**config.mk**
```make
export PLATFORM = ihp-sg13g2
export DESIGN_NAME = xnor_popcount_accum_pe
export DESIGN_NICKNAME = d
export VERILOG_FILES = /design/src/rtl/bnn_pe_pkg.sv /design/src/rtl/popcount_tree.sv /design/src/rtl/xnor_popcount_accum_pe.sv
export SDC_FILE = /design/constraint.sdc
export NUM_CORES = 1
export LEC_CHECK = 0
export CAP_MARGIN = 10
export CORE_ASPECT_RATIO = 0.75
export CORE_UTILIZATION = 63
export CTS_CLUSTER_SIZE = 8
export DETAILED_ROUTE_END_ITERATION = 12
export DONT_BUFFER_PORTS = 1
export PLACE_DENSITY = 0.85
export SYNTH_ARGS = -nofsm -noshare
export SYNTH_HDL_FRONTEND = slang
export SYNTH_SLANG_ARGS = --single-unit
```
**constraint.sdc**
```tcl
create_clock -name clk -period 4.7 [get_ports clk]
set_clock_uncertainty 0.15 [all_clocks]
set_input_delay 0.47 -clock clk [delete_from_list [all_inputs] [get_ports clk]]
set_output_delay 0.47 -clock clk [all_outputs]
set_load 0.02 [all_outputs]
```
**src/rtl/bnn_pe_pkg.sv**
```systemverilog
// Shared types and constants for the binary-network processing elements.
// The default word/window sizes are also used by the activation line buffer.
package bnn_pe_pkg;

  localparam int PE_WORD_W    = 9;
  localparam int PE_MAX_BEATS = 16;

  typedef enum logic [1:0] {
    IDLE  = 2'd0,
    ACCUM = 2'd1,
    HOLD  = 2'd2
  } pe_state_e;

  function automatic int clog2(input int value);
    int result;
    result = 0;
    while ((1 << result) < value) result++;
    return result;
  endfunction

endpackage

```
**src/rtl/popcount_tree.sv**
```systemverilog
// Combinational population count built as a balanced recursive adder tree.
// The count width is just wide enough to hold WIDTH.
module popcount_tree
  import bnn_pe_pkg::*;
#(
  parameter int WIDTH = PE_WORD_W
) (
  input  logic [WIDTH-1:0]          bits,
  output logic [clog2(WIDTH+1)-1:0] count
);

  localparam int OUT_W = clog2(WIDTH + 1);

  if (WIDTH == 1) begin : g_leaf
    assign count = bits;
  end else begin : g_split
    localparam int LO_W = WIDTH / 2;
    localparam int HI_W = WIDTH - LO_W;

    logic [clog2(LO_W+1)-1:0] lo_count;
    logic [clog2(HI_W+1)-1:0] hi_count;

    popcount_tree #(.WIDTH(LO_W)) u_lo (.bits(bits[LO_W-1:0]),     .count(lo_count));
    popcount_tree #(.WIDTH(HI_W)) u_hi (.bits(bits[WIDTH-1:LO_W]), .count(hi_count));

    assign count = OUT_W'(lo_count) + OUT_W'(hi_count);
  end

endmodule

```
**src/rtl/xnor_popcount_accum_pe.sv**
```systemverilog
// Binary-convolution PE: XNOR each activation beat against a stored weight,
// popcount the unmasked bits and accumulate over a window of beats.
module xnor_popcount_accum_pe
  import bnn_pe_pkg::*;
#(
  parameter int WORD_W    = PE_WORD_W,
  parameter int MAX_BEATS = PE_MAX_BEATS,
  parameter int BEAT_W    = 4,
  parameter int ACC_W     = 8
) (
  input  logic              clk,
  input  logic              rst,
  input  logic              clear,
  input  logic [BEAT_W:0]   cfg_beats,
  input  logic [ACC_W-1:0]  cfg_thresh,
  input  logic              w_load,
  input  logic [BEAT_W-1:0] w_addr,
  input  logic [WORD_W-1:0] w_data,
  input  logic              in_valid,
  output logic              in_ready,
  input  logic [WORD_W-1:0] in_data,
  input  logic [WORD_W-1:0] in_mask,
  output logic              out_valid,
  input  logic              out_ready,
  output logic [ACC_W-1:0]  out_count,
  output logic              out_bit,
  output logic              busy,
  output logic              w_err
);

  localparam int PC_W = clog2(WORD_W + 1);
  localparam logic [BEAT_W:0] ONE_N = (BEAT_W+1)'(1);
  localparam logic [BEAT_W:0] MAX_N = (BEAT_W+1)'(MAX_BEATS);

  if ((2 ** ACC_W) <= WORD_W * MAX_BEATS) begin : g_acc_too_narrow
    $error("ACC_W cannot hold WORD_W*MAX_BEATS");
  end
  if ((2 ** BEAT_W) < MAX_BEATS) begin : g_beat_too_narrow
    $error("BEAT_W cannot index MAX_BEATS");
  end

  pe_state_e         state;
  logic [WORD_W-1:0] weights [MAX_BEATS];
  logic [BEAT_W-1:0] idx;
  logic [BEAT_W:0]   n_beats;
  logic [ACC_W-1:0]  acc;
  logic [ACC_W-1:0]  thresh;

  logic              beat_fire;
  logic              accept;
  logic              addr_ok;
  logic              w_ok;
  logic [BEAT_W-1:0] rd_idx;
  logic [WORD_W-1:0] match_bits;
  logic [PC_W-1:0]   pc;
  logic [ACC_W-1:0]  contrib;
  logic [ACC_W-1:0]  sum_acc;
  logic [BEAT_W:0]   idx_next;
  logic [BEAT_W:0]   cfg_n;

  assign in_ready  = (state != HOLD) | out_ready;
  assign busy      = (state != IDLE);
  assign beat_fire = in_valid & in_ready;
  // A beat that coincides with clear is dropped, but it still blocks a weight write.
  assign accept    = beat_fire & ~clear;

  if (MAX_BEATS < (1 << BEAT_W)) begin : g_addr_chk
    assign addr_ok = (w_addr < BEAT_W'(MAX_BEATS));
  end else begin : g_addr_full
    assign addr_ok = 1'b1;
  end

  assign w_ok = w_load & (state == IDLE) & ~beat_fire & addr_ok;

  // Outside ACCUM the incoming beat is always beat 0 of a new window.
  assign rd_idx     = (state == ACCUM) ? idx : '0;
  assign match_bits = ~(in_data ^ weights[rd_idx]) & in_mask;

  popcount_tree #(.WIDTH(WORD_W)) u_popcount (
    .bits  (match_bits),
    .count (pc)
  );

  assign contrib  = ACC_W'(pc);
  assign sum_acc  = acc + contrib;
  assign idx_next = {1'b0, idx} + ONE_N;

  always_comb begin
    cfg_n = cfg_beats;
    if (cfg_beats == '0) begin
      cfg_n = ONE_N;
    end else if (cfg_beats > MAX_N) begin
      cfg_n = MAX_N;
    end
  end

  always_ff @(posedge clk) begin
    if (!rst) begin
      state     <= IDLE;
      idx       <= '0;
      n_beats   <= ONE_N;
      acc       <= '0;
      thresh    <= '0;
      out_valid <= 1'b0;
      out_count <= '0;
      out_bit   <= 1'b0;
      w_err     <= 1'b0;
      for (int i = 0; i < MAX_BEATS; i++) begin
        weights[i] <= '0;
      end
    end else begin
      if (w_ok) begin
        weights[w_addr] <= w_data;
      end
      if (w_load && !w_ok) begin
        w_err <= 1'b1;
      end

      if (clear) begin
        state     <= IDLE;
        acc       <= '0;
        idx       <= '0;
        out_valid <= 1'b0;
      end else if (accept && state != ACCUM) begin
        n_beats <= cfg_n;
        thresh  <= cfg_thresh;
        acc     <= contrib;
        idx     <= BEAT_W'(1);
        if (cfg_n == ONE_N) begin
          state     <= HOLD;
          out_valid <= 1'b1;
          out_count <= contrib;
          out_bit   <= (contrib >= cfg_thresh);
        end else begin
          state     <= ACCUM;
          out_valid <= 1'b0;
        end
      end else if (state == ACCUM) begin
        if (accept) begin
          acc <= sum_acc;
          idx <= idx_next[BEAT_W-1:0];
          if (idx_next == n_beats) begin
            state     <= HOLD;
            out_valid <= 1'b1;
            out_count <= sum_acc;
            out_bit   <= (sum_acc >= thresh);
          end
        end
      end else if (state == HOLD && out_ready) begin
        state     <= IDLE;
        out_valid <= 1'b0;
      end
    end
  end

endmodule

```
**ihp-sg13g2_excerpts/config.mk**
```make
# Excerpt of ihp-sg13g2/config.mk
# A value set with ?= is a default, which the design's own settings replace.
export DONT_USE_CELLS += \
sg13g2_lgcp_1 \
sg13g2_sighold \
sg13g2_slgcp_1 \
sg13g2_dfrbp_2
export MIN_ROUTING_LAYER    ?= Metal2
export MAX_ROUTING_LAYER    ?= Metal5
```
**ihp-sg13g2_excerpts/tech.lef**
```lef
# Excerpt of ihp-sg13g2/lef/sg13g2_tech.lef
LAYER Metal2
  TYPE ROUTING ;
  DIRECTION VERTICAL ;
  PITCH 0.48 ;
  WIDTH 0.20 ;
END Metal2
LAYER Metal3
  TYPE ROUTING ;
  DIRECTION HORIZONTAL ;
  PITCH 0.42 ;
  WIDTH 0.20 ;
END Metal3
LAYER Metal4
  TYPE ROUTING ;
  DIRECTION VERTICAL ;
  PITCH 0.48 ;
  WIDTH 0.20 ;
END Metal4
LAYER Metal5
  TYPE ROUTING ;
  DIRECTION HORIZONTAL ;
  PITCH 0.42 ;
  WIDTH 0.20 ;
END Metal5
# Excerpt of ihp-sg13g2/lef/sg13g2_stdcell.lef
SITE CoreSite
  CLASS CORE ;
  SIZE 0.48 BY 3.78 ;
END CoreSite
```
**ihp-sg13g2_excerpts/setRC.tcl**
```tcl
# Excerpt of ihp-sg13g2/setRC.tcl
# Resistance in kohm and capacitance in pF, per um of wire. Final timing uses extracted values instead.
set_layer_rc -layer Metal2 -resistance 2.53519E-03 -capacitance 1.69121E-04
set_layer_rc -layer Metal3 -resistance 1.54329E-03 -capacitance 1.82832E-04
set_layer_rc -layer Metal4 -resistance 6.31424E-04 -capacitance 1.66454E-04
set_layer_rc -layer Metal5 -resistance 6.84051E-04 -capacitance 8.57431E-05
set_wire_rc -signal -resistance 2.07259E-03 -capacitance 1.73072E-04
set_wire_rc -clock -resistance 2.48603E-03 -capacitance 1.44812E-04
```
**ihp-sg13g2_excerpts/cells.lib**
```liberty
/* Parts of the Liberty data used for synthesis and timing (excerpt, values as in the source). It
   holds, for a selection of cell families, the type with the most total area after synthesis of the
   first run. It also covers part of the worst setup path after synthesis of the first run. Delay
   tables are given for some arcs of that path. Of an arc's conditions, only those that set its
   delay on the path are kept. Other cells, attributes and tables are omitted. */
/* ihp-sg13g2/lib/sg13g2_stdcell_typ_1p20V_25C.lib */
library (sg13g2_stdcell_typ_1p20V_25C) {
  delay_model : table_lookup;
  capacitive_load_unit (1,pf);
  leakage_power_unit : "1pW";
  time_unit : "1ns";
  voltage_unit : "1V";
  input_threshold_pct_fall : 50;
  input_threshold_pct_rise : 50;
  nom_temperature : 25;
  nom_voltage : 1.2;
  output_threshold_pct_fall : 50;
  output_threshold_pct_rise : 50;
  slew_lower_threshold_pct_fall : 20;
  slew_lower_threshold_pct_rise : 20;
  slew_upper_threshold_pct_fall : 80;
  slew_upper_threshold_pct_rise : 80;
  operating_conditions (sg13g2_stdcell_typ_1p20V_25C) {
    process : 1;
    temperature : 25;
    voltage : 1.2;
  }
  lu_table_template (TIMING_DELAY_7x7ds1) {
    variable_1 : input_net_transition;
    variable_2 : total_output_net_capacitance;
  }
  cell (sg13g2_a221oi_1) {
    area : 14.5152;
    pin (Y) {
      direction : "output";
      function : "!((A1*A2)+(B1*B2)+C1)";
      timing () {
        related_pin : "A2";
        timing_sense : negative_unate;
        timing_type : combinational;
        when : "(A1 * B1 * !B2 * !C1)";
        cell_rise (TIMING_DELAY_7x7ds1) {
          index_1 ("0.0186, 0.0966, 0.174, 0.3294, 0.6408, 1.263, 2.5074");
          index_2 ("0.001, 0.0234, 0.039, 0.0648, 0.108, 0.18, 0.3");
          values ( \
            "0.118621, 0.318279, 0.455509, 0.682144, 1.06126, 1.69295, 2.74547", \
            "0.148888, 0.349803, 0.48724, 0.714417, 1.09371, 1.72585, 2.77782", \
            "0.16945, 0.373222, 0.510878, 0.738071, 1.11769, 1.74922, 2.80309", \
            "0.200227, 0.415539, 0.554807, 0.782205, 1.16219, 1.79458, 2.84683", \
            "0.241427, 0.486626, 0.633852, 0.867223, 1.24912, 1.88153, 2.93511", \
            "0.2868, 0.592015, 0.759565, 1.01333, 1.41199, 2.05194, 3.10514", \
            "0.339234, 0.742133, 0.949066, 1.24206, 1.68704, 2.36914, 3.44898" \
          );
        }
      }
    }
    pin (A1) {
      direction : "input";
      capacitance : 0.00296655;
      rise_capacitance : 0.00294125;
      fall_capacitance : 0.00299185;
    }
    pin (A2) {
      direction : "input";
      capacitance : 0.00300247;
      rise_capacitance : 0.00305076;
      fall_capacitance : 0.00295419;
    }
    pin (B1) {
      direction : "input";
      capacitance : 0.00292453;
      rise_capacitance : 0.00291621;
      fall_capacitance : 0.00293285;
    }
    pin (B2) {
      direction : "input";
      capacitance : 0.00302059;
      rise_capacitance : 0.00308525;
      fall_capacitance : 0.00295594;
    }
    pin (C1) {
      direction : "input";
      capacitance : 0.0028559;
      rise_capacitance : 0.00293337;
      fall_capacitance : 0.00277843;
    }
  }
  cell (sg13g2_dfrbpq_1) {
    area : 48.9888;
    cell_leakage_power : 510.516;
    pin (Q) {
      direction : "output";
      function : "IQ";
    }
    pin (CLK) {
      direction : "input";
      capacitance : 0.00276968;
      rise_capacitance : 0.00296935;
      fall_capacitance : 0.00253673;
    }
    pin (D) {
      direction : "input";
      capacitance : 0.00141962;
      rise_capacitance : 0.00140953;
      fall_capacitance : 0.00142972;
    }
    pin (RESET_B) {
      direction : "input";
      capacitance : 0.00508666;
      rise_capacitance : 0.00509659;
      fall_capacitance : 0.00507838;
    }
    ff (IQ,IQN) {
      clear : "RESET_B'";
      clocked_on : "CLK";
      next_state : "D";
    }
  }
  cell (sg13g2_mux2_1) {
    area : 18.144;
    cell_leakage_power : 246.339;
    pin (X) {
      direction : "output";
      function : "(!S*A0)+(S*A1)";
    }
    pin (A0) {
      direction : "input";
      capacitance : 0.00278055;
      rise_capacitance : 0.00282301;
      fall_capacitance : 0.00273808;
    }
    pin (A1) {
      direction : "input";
      capacitance : 0.00288461;
      rise_capacitance : 0.0029269;
      fall_capacitance : 0.00284232;
    }
    pin (S) {
      direction : "input";
      capacitance : 0.00505031;
      rise_capacitance : 0.00509659;
      fall_capacitance : 0.00500403;
    }
  }
  cell (sg13g2_nand2_1) {
    area : 7.2576;
    cell_leakage_power : 81.2456;
    pin (Y) {
      direction : "output";
      function : "!(A*B)";
    }
    pin (A) {
      direction : "input";
      capacitance : 0.00288593;
      rise_capacitance : 0.00292764;
      fall_capacitance : 0.00284422;
    }
    pin (B) {
      direction : "input";
      capacitance : 0.00297812;
      rise_capacitance : 0.00309603;
      fall_capacitance : 0.0028602;
    }
  }
  cell (sg13g2_nor2_2) {
    area : 10.8864;
    pin (Y) {
      direction : "output";
      function : "!(A+B)";
      timing () {
        related_pin : "B";
        timing_sense : negative_unate;
        timing_type : combinational;
        cell_fall (TIMING_DELAY_7x7ds1) {
          index_1 ("0.0186, 0.0966, 0.174, 0.3294, 0.6408, 1.263, 2.5074");
          index_2 ("0.001, 0.0234, 0.039, 0.0648, 0.108, 0.18, 0.3");
          values ( \
            "0.0197571, 0.0476104, 0.0650549, 0.0937577, 0.141823, 0.221673, 0.354802", \
            "0.0386333, 0.0870498, 0.10944, 0.141944, 0.191559, 0.271936, 0.405015", \
            "0.0485818, 0.112864, 0.141504, 0.180362, 0.23623, 0.320312, 0.454285", \
            "0.060578, 0.150354, 0.188545, 0.239802, 0.308881, 0.40617, 0.549165", \
            "0.0757694, 0.202549, 0.257308, 0.327136, 0.420615, 0.5438, 0.714947", \
            "0.0931214, 0.270547, 0.349765, 0.451501, 0.580804, 0.751288, 0.973879", \
            "0.108972, 0.352664, 0.46555, 0.612956, 0.803258, 1.04346, 1.35258" \
          );
        }
      }
    }
    pin (A) {
      direction : "input";
      capacitance : 0.00580332;
      rise_capacitance : 0.0057576;
      fall_capacitance : 0.00584904;
    }
    pin (B) {
      direction : "input";
      capacitance : 0.00560432;
      rise_capacitance : 0.00575112;
      fall_capacitance : 0.00545751;
    }
  }
  cell (sg13g2_o21ai_1) {
    area : 9.072;
    cell_leakage_power : 126.64;
    pin (Y) {
      direction : "output";
      function : "!((A1+A2)*B1)";
    }
    pin (A1) {
      direction : "input";
      capacitance : 0.00337155;
      rise_capacitance : 0.00346418;
      fall_capacitance : 0.00327892;
    }
    pin (A2) {
      direction : "input";
      capacitance : 0.0033406;
      rise_capacitance : 0.00352754;
      fall_capacitance : 0.00315366;
    }
    pin (B1) {
      direction : "input";
      capacitance : 0.00320963;
      rise_capacitance : 0.00329962;
      fall_capacitance : 0.00311964;
    }
  }
}
```
* Use of the excerpt's cells after synthesis of the first run
** Cells by type
- dfrbpq_1 :: count 181, area of all instances 8867.0 µm²
- o21ai_1 :: count 210, area of all instances 1905.1 µm²
- nand2_1 :: count 182, area of all instances 1320.9 µm²
- mux2_1 :: count 38, area of all instances 689.5 µm²
- a221oi_1 :: count 28, area of all instances 406.4 µm²
- nor2_2 :: count 4, area of all instances 43.5 µm²
- other types (35) :: count 624, area of all instances 6321.0 µm²
- total :: count 1267, area of all instances 19553.4 µm²

* Slew, load and delay along the worst setup path after synthesis of the first run
Ideal clock, no wire load.
** Launch
- Kind :: register to register
- Launch clock arrival :: 0.0000 ns
** Arcs
- dfrbpq_1 :: pins CLK->Q, transitions rise->rise, input transition 0.0000 ns, fanout 3, load capacitance 0.0309 pF, cell delay 0.2334 ns
- nand2b_2 :: pins A_N->Y, transitions rise->rise, input transition 0.1333 ns, fanout 1, load capacitance 0.0087 pF, cell delay 0.1316 ns
- buf_8 :: pins A->X, transitions rise->rise, input transition 0.0396 ns, fanout 6, load capacitance 0.0345 pF, cell delay 0.0792 ns
- nor2_2 :: pins B->Y, transitions rise->fall, input transition 0.0314 ns, fanout 3, load capacitance 0.0144 pF, cell delay 0.0415 ns
- buf_8 :: pins A->X, transitions fall->fall, input transition 0.0364 ns, fanout 10, load capacitance 0.0299 pF, cell delay 0.0818 ns
- a221oi_1 :: pins B2->Y, transitions fall->rise, input transition 0.0273 ns, fanout 2, load capacitance 0.0061 pF, cell delay 0.1560 ns
- or3_1 :: pins B->X, transitions rise->rise, input transition 0.1452 ns, fanout 2, load capacitance 0.0057 pF, cell delay 0.1313 ns
- nand4_1 :: pins B->Y, transitions rise->fall, input transition 0.0382 ns, fanout 1, load capacitance 0.0026 pF, cell delay 0.0904 ns
- buf_2 :: pins A->X, transitions fall->fall, input transition 0.0786 ns, fanout 4, load capacitance 0.0169 pF, cell delay 0.1106 ns
- xnor2_1 :: pins A->Y, transitions fall->rise, input transition 0.0403 ns, fanout 4, load capacitance 0.0137 pF, cell delay 0.1378 ns
- xnor2_1 :: pins B->Y, transitions rise->rise, input transition 0.1525 ns, fanout 1, load capacitance 0.0051 pF, cell delay 0.1284 ns
- xnor2_1 :: pins B->Y, transitions rise->rise, input transition 0.0931 ns, fanout 3, load capacitance 0.0113 pF, cell delay 0.1387 ns
- [4 not listed]
- buf_2 :: pins A->X, transitions rise->rise, input transition 0.1918 ns, fanout 10, load capacitance 0.0348 pF, cell delay 0.1758 ns
- a21oi_1 :: pins A1->Y, transitions rise->fall, input transition 0.0844 ns, fanout 1, load capacitance 0.0030 pF, cell delay 0.0733 ns
- a221oi_1 :: pins A2->Y, transitions fall->rise, input transition 0.0518 ns, fanout 2, load capacitance 0.0082 pF, cell delay 0.1959 ns
- xnor2_1 :: pins B->Y, transitions rise->fall, input transition 0.1710 ns, fanout 2, load capacitance 0.0061 pF, cell delay 0.1103 ns
- o21ai_1 :: pins A1->Y, transitions fall->rise, input transition 0.0678 ns, fanout 2, load capacitance 0.0062 pF, cell delay 0.1216 ns
- a221oi_1 :: pins B2->Y, transitions rise->fall, input transition 0.1050 ns, fanout 1, load capacitance 0.0025 pF, cell delay 0.0890 ns
- or4_1 :: pins B->X, transitions fall->fall, input transition 0.0751 ns, fanout 1, load capacitance 0.0084 pF, cell delay 0.2294 ns
- buf_8 :: pins A->X, transitions fall->fall, input transition 0.0594 ns, fanout 5, load capacitance 0.0177 pF, cell delay 0.0884 ns
- o21ai_1 :: pins A1->Y, transitions fall->rise, input transition 0.0237 ns, fanout 1, load capacitance 0.0035 pF, cell delay 0.0864 ns
- o21ai_1 :: pins A2->Y, transitions rise->fall, input transition 0.0742 ns, fanout 2, load capacitance 0.0058 pF, cell delay 0.0780 ns
- nand4_1 :: pins B->Y, transitions fall->rise, input transition 0.0576 ns, fanout 1, load capacitance 0.0031 pF, cell delay 0.0523 ns
- nand3_1 :: pins B->Y, transitions rise->fall, input transition 0.0444 ns, fanout 1, load capacitance 0.0014 pF, cell delay 0.0646 ns
** At the end point
- Data arrival time :: 3.3205 ns
- Required time :: 4.4244 ns
- Setup slack :: 1.1039 ns

==> results of run 1 <==
==> metrics by stage <==
step	TNS (ps)	setup slack, ps	util [%]
final	0	243	73.8
after global routing	-18.7	-18.7	73.8
after CTS	0	202	73.3
after detailed placement	0	234	68.1
after global placement	0	481	68.1
after floorplan	0	1100	-
==> power by group <==
group / total [uW] / internal [uW] / switching (uW)
Clock: 1520 / 1020 / 506
Sequential: 2120 / 2110 / 11.3
Combinational: 212 / 79.0 / 133
==> cell type report <==
| type | count | area share [%] |
|---|---|---|
| flip-flops and latches | 181 | 40.1 |
| clock buffers | 49 | 6.81 |
| inverters | 43 | 1.12 |
| repair buffers | 109 | 3.74 |
| tie cells | 181 | 5.94 |
| multi-input cells | 930 | 42.0 |
| clock inverters | 11 | 0.271 |
==> how the worst min path moves through the flow <==
stage / endpoint / slack, ps / cells after the start
after floorplan: weights[10][1] / 110 / 2
final: weights[15][3] / 40 / 2
after CTS: weights[11][5] / 10 / 2
after detailed placement: weights[2][7] / 130 / 2
after global routing: weights[11][2] / 0.1 / 2
after global placement: weights[2][6] / 130 / 2
==> per-layer routing <==
| metal | global-route usage [%] | wire, um | part of all wire (%) |
|---|---|---|---|
| Metal2 | 28.3 | 19900 | 47 |
| Metal5 | 0 | 321 | 0.76 |
| Metal3 | 21.2 | 20100 | 47 |
| Metal4 | 0.273 | 2170 | 5.1 |
==> logic make-up (layout without fill, tap and decap cells) <==
family          after synthesis  after routing  synth area share, %
flops                       181            181                 45.3
compound gates              318            318                 15.9
other cells                   1            181               0.0371
mux                          51             51                 6.06
xor+xnor                     25             25                 1.86
buf+inv                     155            212                 7.20
simple gates                536            536                 23.6
==> sequential cells by signal, indices dropped and copies added, names as in the netlist <==
| name | cells |
|---|---|
| weights | 144 |
| acc | 8 |
| out_count | 8 |
| thresh | 8 |
| n_beats | 5 |
| idx | 4 |
| out_bit | 1 |
| out_valid | 1 |
| state | 1 |
| w_err | 1 |
==> synth_stat cells (all sizes together) <==
master / count
inv: 43
and2: 32
mux2: 38
a22oi: 10
nor2: 62
nand4: 9
nand3b: 7
a21oi: 54
a21o: 16
and3: 6
and4: 3
nor4: 5
or4: 7
a221oi: 28
buf: 112
or3: 4
xnor2: 19
nand2: 184
nand3: 113
mux4: 13
nor3: 25
nand2b: 25
or2: 14
nor2b: 40
tiehi: 1
o21ai: 210
xor2: 6
dfrbpq: 181
==> cells in the final DEF (no fill, tap or decap), types with 28 or more instances in the layout <==
cell	count
buf_8	33
nand2_1	181
o21ai_1	210
nor2_1	58
a221oi_1	28
buf_1	101
tiehi	181
inv_1	51
dfrbpq_1	181
a21oi_1	53
mux2_1	38
nor2b_1	38
nand3_1	113
and2_1	31
==> timing repair <==
| item | in CTS | in global routing |
|---|---|---|
| gates resized for setup | 0 | 3 |
| hold endpoints to repair | 0 | 7 |
| setup endpoints to repair | 0 | 3 |
| hold buffers | 0 | 3 |
| setup buffers | 0 | 13 |
==> impl_metrics.csv, run 1 <==
group,metric,value,unit
clock_tree,numCtsBuffers,49,
cells_and_area,ff_latch_area,8870,um^2
die,die_h,188,um
timing,period_minus_slack,4460,ps
timing,clock.fmax,224,MHz
synthesis,netlist_area,19600,um^2
synthesis,synth.top_cells.by_area,"dfrbpq_1, o21ai_1, nand2_1, nand3_1, mux2_1",
die,initial_utilization,65.3,%
setup_path,cp_slowest_cell,"xor2_1",
synthesis,synthCells,1267,
synthesis,synth_cell_types,41,
setup_path,ff2ff_path_depth,24,
outcome,outcome,"finished with violations",
timing,period_share,94.8,%
cells_and_area,fin_area,22100,um^2
cells_and_area,multiInputGateArea,9280,um^2
die,rows,39,
drt,vias,9704,
setup_path,reg2reg_to,"acc[7]",
global_routing,grt_overflow_total,0,
setup_path,crit_end,"acc[7]",
clock_tree,clock-sinks,181,
timing,hold_viol,0,
synthesis,synth_seq_cells,181,
timing,final-setup-viol-count,0,
cells_and_area,fin_cells,1504,
setup_path,regToRegSetupSlack,240,ps
synthesis,syn_avg_cell_area,15.4,um^2
pwr,cellLeakagePower,0.616,uW
timing,slew_viol_final,0,
clock_tree,clock_latency,380,ps
synthesis,yosys.area.top_type,"dfrbpq_1",
clock_tree,clk_pin_slew_worst_paths,30,ps
timing,worst_slew_pin_slew,386,ps
pwr,vdd_drop_max,0.00395,V
global_routing,grt_usage,12.3,%
place,placed_cells,1428,
cells_and_area,drive_gt1_share,4.72,%
setup_path,path_cells,"nor2b_2 > buf_1 > buf_1 > buf_2 > a22oi_1 > o21ai_1 > o21ai_1 > a21o_1 > a221oi_1 > or3_1 > a221oi_1 > nor4_2 > and2_2 > xnor2_1 > buf_2 > a21oi_1 > a221oi_1 > nand2_2 > nor2_2 > nand2_2 > nor2_1 > xor2_1 > a22oi_1 > nor2_1",
die,num_tap_cells,0,
clock_tree,root_buffer,"buf_8",
cells_and_area,fillers,1324,
drt,wl_per_cell,28.3,um
place,dpl.hpwl,32000,um
drt,postRouteAntennaNets,0,
setup_path,path_depth,24,
drt,post-route-drc-count,0,
place,numPortBuffers,0,
flow_run,maxCapViolCount,0,
die,fp.coreArea,29900,um^2
drt,drt-total-wl,42500,um
clock_tree,cts_buffer_depth,3,
setup_path,critPathRequiredTime,4800,ps
setup_path,cp_top_family,"simple AND/OR/NAND/NOR gates",
cells_and_area,fin_nets,1545,
cells_and_area,diodes,0,
pwr,finalPower,3860,uW
setup_path,worstSetupEndpointType,"flop",
synthesis,ys_seq_area_share,45.3,%
outcome,violations,"fanout limit",
synthesis,synth_top_cell_area_share,45.3,%
drt,dr.pass1.iters,5,
place,place.gp.congestion,0.526,
die,die-area,44700,um^2
timing,drv_fanout,1,
global_routing,grt_first_pass_wirelength,64400,um
synthesis,yosysWarnings,1,
clock_tree,cts_tree,"done",
place,place_area,20400,um^2
die,fp.dieW,238,um
timing,slew_headroom,84.6,%
setup_path,worstPathArrival,4550,ps
die,io_pins,63,
hold_path,hold_start,"w_data[3]",
setup_path,critPathKind,"reg -> reg",
setup_path,critPathBufInv,4,
setup_path,critPathLaunchType,"flop",
global_routing,grt_pass1_vias,9291,
clock_tree,htreeDepth,5,
setup_path,crit_start,"state[0]",
drt,drtIter0Drc,743,
cells_and_area,area_growth,13.0,%
setup_path,cp_max_fo,8,
drt,routed_via_density,6.45,
hold_path,hold_class,"in -> reg",
setup_path,crit_top_cell,"a221oi_1",
global_routing,antenna_found_initial,0,
pwr,powerDensity,174,nW/um^2
setup_path,crit_path_max_incr_delay,320,ps
timing,holdWs,39.2,ps
global_routing,grt_max_degree,170,
setup_path,r2r_start,"state[0]",
(Power assumes the default switching activity.)
==> inputs of run 2 (changes only) <==
--- a/config.mk
+++ b/config.mk
@@ -8,7 +8,7 @@
 export CAP_MARGIN = 10
 export CORE_ASPECT_RATIO = 0.75
 export CORE_UTILIZATION = 63
-export CTS_CLUSTER_SIZE = 8
+export CTS_CLUSTER_SIZE = 7
 export DETAILED_ROUTE_END_ITERATION = 12
 export DONT_BUFFER_PORTS = 1
 export PLACE_DENSITY = 0.85
==> constraint.sdc (replaced) <==
create_clock -name clk -period 4.7 [get_ports clk]
set_clock_uncertainty 0.15 [all_clocks]
set_input_delay 1.41 -clock clk [delete_from_list [all_inputs] [get_ports clk]]
set_output_delay 1.41 -clock clk [all_outputs]
set_load 0.02 [all_outputs]
==> run 2 against run 1 <==
Against the previous run:
- the run still ends with fanout limit unresolved
- clock power about the same
- maximum frequency increased by 1.1%
- via count decreased by 1.2%
- largest cell class unchanged
==> impl_metrics.csv, run 2 (same netlist as run 1, synthesis figures left out) <==
group,metric,value,unit
cells_and_area,regMostFlops,"weights",
clock_tree,cts_buffer_depth,3,
drt,vias,9583,
die,die-area,44700,um^2
global_routing,grtUsagemetal3,21.4,%
drt,dr.pass1.iters,5,
outcome,outcome,"finished with violations",
drt,post-route-drc-count,0,
pwr,cellLeakagePower,0.627,uW
global_routing,antenna_found_initial,0,
timing,period_share,93.8,%
setup_path,critPathLaunchType,"flop",
timing,drv_fanout,1,
timing,slew_headroom,81.7,%
global_routing,top_usage_layer,"Metal2",
global_routing,grt_first_pass_wirelength,64800,um
pwr,powerDensity,174,nW/um^2
place,dpl.hpwl,31000,um
die,initial_utilization,65.3,%
clock_tree,cts_tree,"done",
cells_and_area,area_growth,12.9,%
outcome,violations,"fanout limit",
clock_tree,numCtsBuffers,49,
clock_tree,clock-sinks,181,
clock_tree,cts_hold_buf,0,
die,io_pins,63,
setup_path,cp_max_fo,7,
drt,drt-total-wl,41600,um
cells_and_area,largest_reg_flops,144,
die,die_h,188,um
timing,clock.fmax,227,MHz
clock_tree,root_buffer,"buf_8",
global_routing,grt_max_degree,170,
cells_and_area,fin_nets,1542,
timing,hold_viol,0,
drt,drtIter0Drc,802,
global_routing,grt_usage,12.3,%
pwr,vdd_drop_max,0.00601,V
setup_path,critPathRequiredTime,4800,ps
clock_tree,htreeDepth,5,
timing,rsz0062_at_grt,"false",
cells_and_area,mostFrequentLayoutCells,"o21ai_1, nand2_1, dfrbpq_1, tiehi, nand3_1",
timing,worst_slew_pin_slew,460,ps
global_routing,grt_overflow_total,0,
flow_run,maxCapViolCount,0,
timing,finalSetupTns,0,ps
global_routing,grt_pass1_vias,9540,
drt,postRouteAntennaNets,0,
drt,routed_via_density,6.38,
hold_path,hold_class,"reg -> reg",
timing,period_minus_slack,4410,ps
setup_path,critPathKind,"reg -> reg",
setup_path,worstSetupEndpointType,"flop",
place,numPortBuffers,0,
die,fp.dieW,238,um
drt,wl_per_cell,27.7,um
cells_and_area,final_common_cell,"o21ai_1",
clock_tree,clk_pin_slew_worst_paths,30,ps
die,rows,39,
cells_and_area,fin_area,22100,um^2
global_routing,metal4_usage,0,%
timing,final-setup-viol-count,0,
cells_and_area,drive_gt1_share,5.13,%
global_routing,use_metal2,28.4,%
die,num_tap_cells,0,
setup_path,worstPathArrival,4510,ps
place,place.gp.congestion,0.503,
cells_and_area,diodes,0,
timing,slew_viol_final,0,
clock_tree,clock_latency,380,ps
place,place_area,20500,um^2
die,fp.coreArea,29900,um^2
## run 2: power by group
group | internal, uW | total [uW] | switching (uW)
clock network | 1020 | 1530 | 508
registers | 2110 | 2120 | 11.2
logic | 74.6 | 206 | 131
## run 2: through the flow
step | cells | hold slack, ps | power, uW | utilization, % | worst slack (ps)
2_1_floorplan | 1447 | 115 | 2310 | - | 380
3_3_place_gp | 1437 | 125 | 2330 | 68.4 | 225
3_5_place_dp | 1437 | 129 | 2330 | 68.4 | 57.2
4_1_cts | 1497 | 136 | 3840 | 73.6 | 249
5_1_grt | 1501 | 153 | 3940 | 73.8 | 2.78
6_report | 1501 | 137 | 3850 | 73.8 | 293
## run 2: layer usage
metal,routed length [um],vias to the layer above,share of wire [%]
Metal2,19900,4406,48
Metal5,33,-,0.079
Metal4,1820,4,4.4
Metal3,19900,367,48
Metal1,-,4806,-
## run 2: path summary, 6_finish.rpt
kind	endpoint	start	depth (start not counted)	slack, ps
worst max-delay path	out_bit	idx[3]	22	290
worst min-delay path	weights[4][8]	weights[4][8]	2	140
worst max register to register	out_bit	idx[3]	22	290
worst min register to register	weights[4][8]	weights[4][8]	2	140
## run 2: final cells by class
type                    count  area (um^2)
clock buffers              49         1500
clock inverters            11         59.9
fillers                  1296         7860
inverters                  43          247
multi-input cells         930         9270
flip-flops and latches    181         8870
tie cells                 181         1310
repair buffers            106          813
## run 2: critical path, cell delays in order, from the launching register on
cell	delay [ps]
dfrbpq_1	260
buf_1	200
inv_1	180
nor2_2	190
nand4_1	410
a21o_1	220
a221oi_1	240
or3_1	190
a221oi_1	110
nor4_2	180
and2_2	160
xnor2_1	150
buf_1	210
xnor2_1	160
mux2_1	190
a221oi_1	140
o21ai_1	130
a221oi_1	160
or4_1	220
o21ai_1	110
o21ai_1	120
nand4_1	130
nand3_1	50
## run 2: repair_timing
item,in CTS,in global routing
endpoints found under the setup margin,0,2
resized for setup,0,2
setup buffers,0,4
==> inputs of run 3 (changes only) <==
--- a/config.mk
+++ b/config.mk
@@ -12,6 +12,8 @@
 export DETAILED_ROUTE_END_ITERATION = 12
 export DONT_BUFFER_PORTS = 1
 export PLACE_DENSITY = 0.85
+export RECOVER_POWER = 25
 export SYNTH_ARGS = -nofsm -noshare
 export SYNTH_HDL_FRONTEND = slang
+export SYNTH_HIERARCHICAL = 1
 export SYNTH_SLANG_ARGS = --single-unit
==> run 3 against run 2 <==
Against the previous run:
- the flow still finishes with violations (fanout limit)
- cell count down 5.5%
- sequential share of layout area up 1.7 points
- clock-buffer cell count unchanged
- sequential power about the same
- maximum frequency up 2.9%
- critical endpoint unchanged
- largest cell class is now registers
==> impl_metrics.csv, run 3 <==
group,metric,value,unit
synthesis,synth.top_cells.by_area,"dfrbpq_1, o21ai_1, nand2_1, nand3_1, a21oi_1",
setup_path,ff2ff_path_depth,26,
synthesis,yosys.area.top_type,"dfrbpq_1",
synthesis,yosysWarnings,20,
die,die-area,43900,um^2
cells_and_area,diodes,0,
synthesis,synth_cell_types,40,
die,num_tap_cells,0,
drt,dr.pass1.iters,5,
pwr,cellLeakagePower,0.643,uW
place,dp_slack,333,ps
timing,hold_viol,0,
global_routing,metal4_usage,0.472,%
clock_tree,postCtsSetupBuffers,0,
synthesis,synth_ff_type,"dfrbpq_1",
cells_and_area,fin_nets,1460,
timing,timing.final.ws_setup,419,ps
place,placed_cells,1359,
flow_run,maxCapViolCount,0,
die,fp.dieW,236,um
drt,post-route-drc-count,0,
timing,clock.fmax,234,MHz
global_routing,use_metal2,26.6,%
global_routing,grt_overflow_total,0,
setup_path,regToRegSetupSlack,420,ps
clock_tree,clk_pin_slew_worst_paths,30,ps
clock_tree,numCtsBuffers,49,
drt,routed_via_density,6.15,
drt,postRouteAntennaNets,0,
synthesis,synth_top_cell_area_share,46.4,%
setup_path,r2r_start,"state[0]",
pwr,powerDensity,181,nW/um^2
cells_and_area,mostFrequentLayoutCells,"o21ai_1, dfrbpq_1, tiehi, nand2_1, nand3_1",
setup_path,reg2reg_to,"out_bit",
die,initial_utilization,64.6,%
cells_and_area,fillers,1326,
timing,rsz0062_at_grt,"false",
clock_tree,root_buffer,"buf_8",
synthesis,synth_seq_cells,181,
global_routing,grtUsagemetal3,17.8,%
cells_and_area,regMostFlops,"weights",
timing,final-setup-viol-count,0,
cells_and_area,fin_cells,1419,
clock_tree,clock_latency,380,ps
outcome,violations,"fanout limit",
synthesis,ys_top_cells_by_count,"o21ai_1, dfrbpq_1, nand2_1",
cells_and_area,final_common_cell,"o21ai_1",
hold_path,hold_depth,2,
timing,drv_fanout,1,
clock_tree,cts_buffer_depth,3,
global_routing,grt_pass1_vias,8782,
drt,drtIter0Drc,649,
setup_path,critPathRequiredTime,4790,ps
setup_path,critPathKind,"reg -> reg",
setup_path,worstPathArrival,4370,ps
timing,finalSetupTns,0,ps
outcome,outcome,"finished with violations",
timing,period_share,91.1,%
synthesis,syn_avg_cell_area,15.9,um^2
drt,drt-total-wl,36500,um
hold_path,hold_start,"weights[1][3]",
place,dpl.hpwl,27000,um
timing,worst_slew_pin_slew,379,ps
setup_path,cp_max_fo,8,
clock_tree,cts_hold_buf,0,
place,numPortBuffers,0,
synthesis,netlist_area,19100,um^2
hold_path,hold_class,"reg -> reg",
global_routing,grt_usage,11.0,%
place,place.gp.congestion,0.466,
drt,vias,8720,
clock_tree,clock-sinks,181,
cells_and_area,area_growth,10.9,%
timing,slew_viol_final,0,
clock_tree,htreeDepth,5,
setup_path,worstSetupEndpointType,"flop",
timing,slew_headroom,84.9,%
pwr,finalPower,3850,uW
cells_and_area,drive_gt1_share,4.79,%
cells_and_area,largest_reg_flops,144,
die,io_pins,63,
die,fp.coreArea,29600,um^2
global_routing,top_usage_layer,"Metal2",
global_routing,antenna_found_initial,0,
drt,wl_per_cell,25.7,um
die,rows,39,
global_routing,grt_first_pass_wirelength,57200,um
clock_tree,cts_tree,"done",
pwr,vdd_drop_max,0.00296,V
synthesis,synthCells,1202,
hold_path,min_to,"weights[1][3]",
synthesis,ys_seq_area_share,46.4,%
timing,period_minus_slack,4280,ps
die,die_h,186,um
setup_path,critPathLaunchType,"flop",
global_routing,grt_max_degree,150,
synthesis,synth_most_common_cell,"o21ai_1",
run 3: layer usage:
metal	up-vias	wire, um
Metal1	4499	-
Metal2	3980	19000
Metal4	4	1390
Metal3	237	16100
Metal5	-	4
run 3: worst max-delay path by stage:
| stage | end | start | slack, ps | cells after the start |
|---|---|---|---|---|
| 4_1_cts | out_bit | state[0] | 320 | 26 |
| 6_report | out_bit | state[0] | 420 | 26 |
| 5_1_grt | out_bit | state[0] | 110 | 26 |
| 2_1_floorplan | out_bit | in_data[7] | 920 | 20 |
| 3_5_place_dp | out_bit | out_valid | 330 | 26 |
| 3_3_place_gp | out_bit | out_valid | 540 | 26 |
run 3: area by class of cell:
type                       count  area [um^2]  area share (%)
clock buffer                  49         1500            7.09
timing repair buffer         101          738            3.48
multi-input combinational    869         8570            40.4
sequential                   181         8870            41.8
inverter                      27          151           0.710
tie                          181         1310            6.20
clock inverter                11         59.9           0.282
run 3: critical path: stages (launching register included):
cell      delay, ps
dfrbpq_1        260
nor2b_2         280
buf_1           220
buf_1           190
nand3b_1        120
o21ai_1          70
a221oi_1         90
a21oi_1         110
mux2_1          170
nor2_1           50
nor3_1          190
nand2_2          90
xnor2_1         150
xor2_1          150
xnor2_1         150
and3_1          150
o21ai_1          90
a21oi_1         320
buf_1           230
nand3_1         120
o21ai_1          70
or2_1           150
xor2_1          200
o21ai_1          90
a21o_1          120
a21o_1          110
o21ai_1          70
run 3: cells by family (layout without fill, tap and decap cells):
| kind of cell | Yosys count | in the layout | synth area share [%] |
|---|---|---|---|
| AND/OR/NAND/NOR | 489 | 489 | 22.3 |
| flip-flops | 181 | 181 | 46.4 |
| AO/OA/AOI/OAI | 301 | 301 | 15.0 |
| buffers and inverters | 151 | 188 | 8.61 |
| other | 1 | 181 | 0.0380 |
| multiplexers | 31 | 31 | 4.09 |
| XOR/XNOR | 48 | 48 | 3.64 |
run 3: through the flow:
stage / hold WS (ps) / instance area (um^2) / utilization, %
floorplan: 114 / 20400 / -
global placement: 125 / 19700 / 66.5
detailed placement: 130 / 19700 / 66.5
CTS: 140 / 21200 / 71.8
global route: 150 / 21200 / 71.7
finish: 139 / 21200 / 71.7
run 3: timing repair:
| action | CTS | global route |
|---|---|---|
| gates resized for setup | 0 | 1 |
| setup endpoints to repair | 0 | 2 |
| hold endpoints to repair | 0 | 0 |
run 3: report_power, final:
part / total [uW] / internal (uW) / switching (uW)
combinational: 209 / 75.9 / 133
sequential: 2120 / 2110 / 9.86
clock: 1520 / 1020 / 505
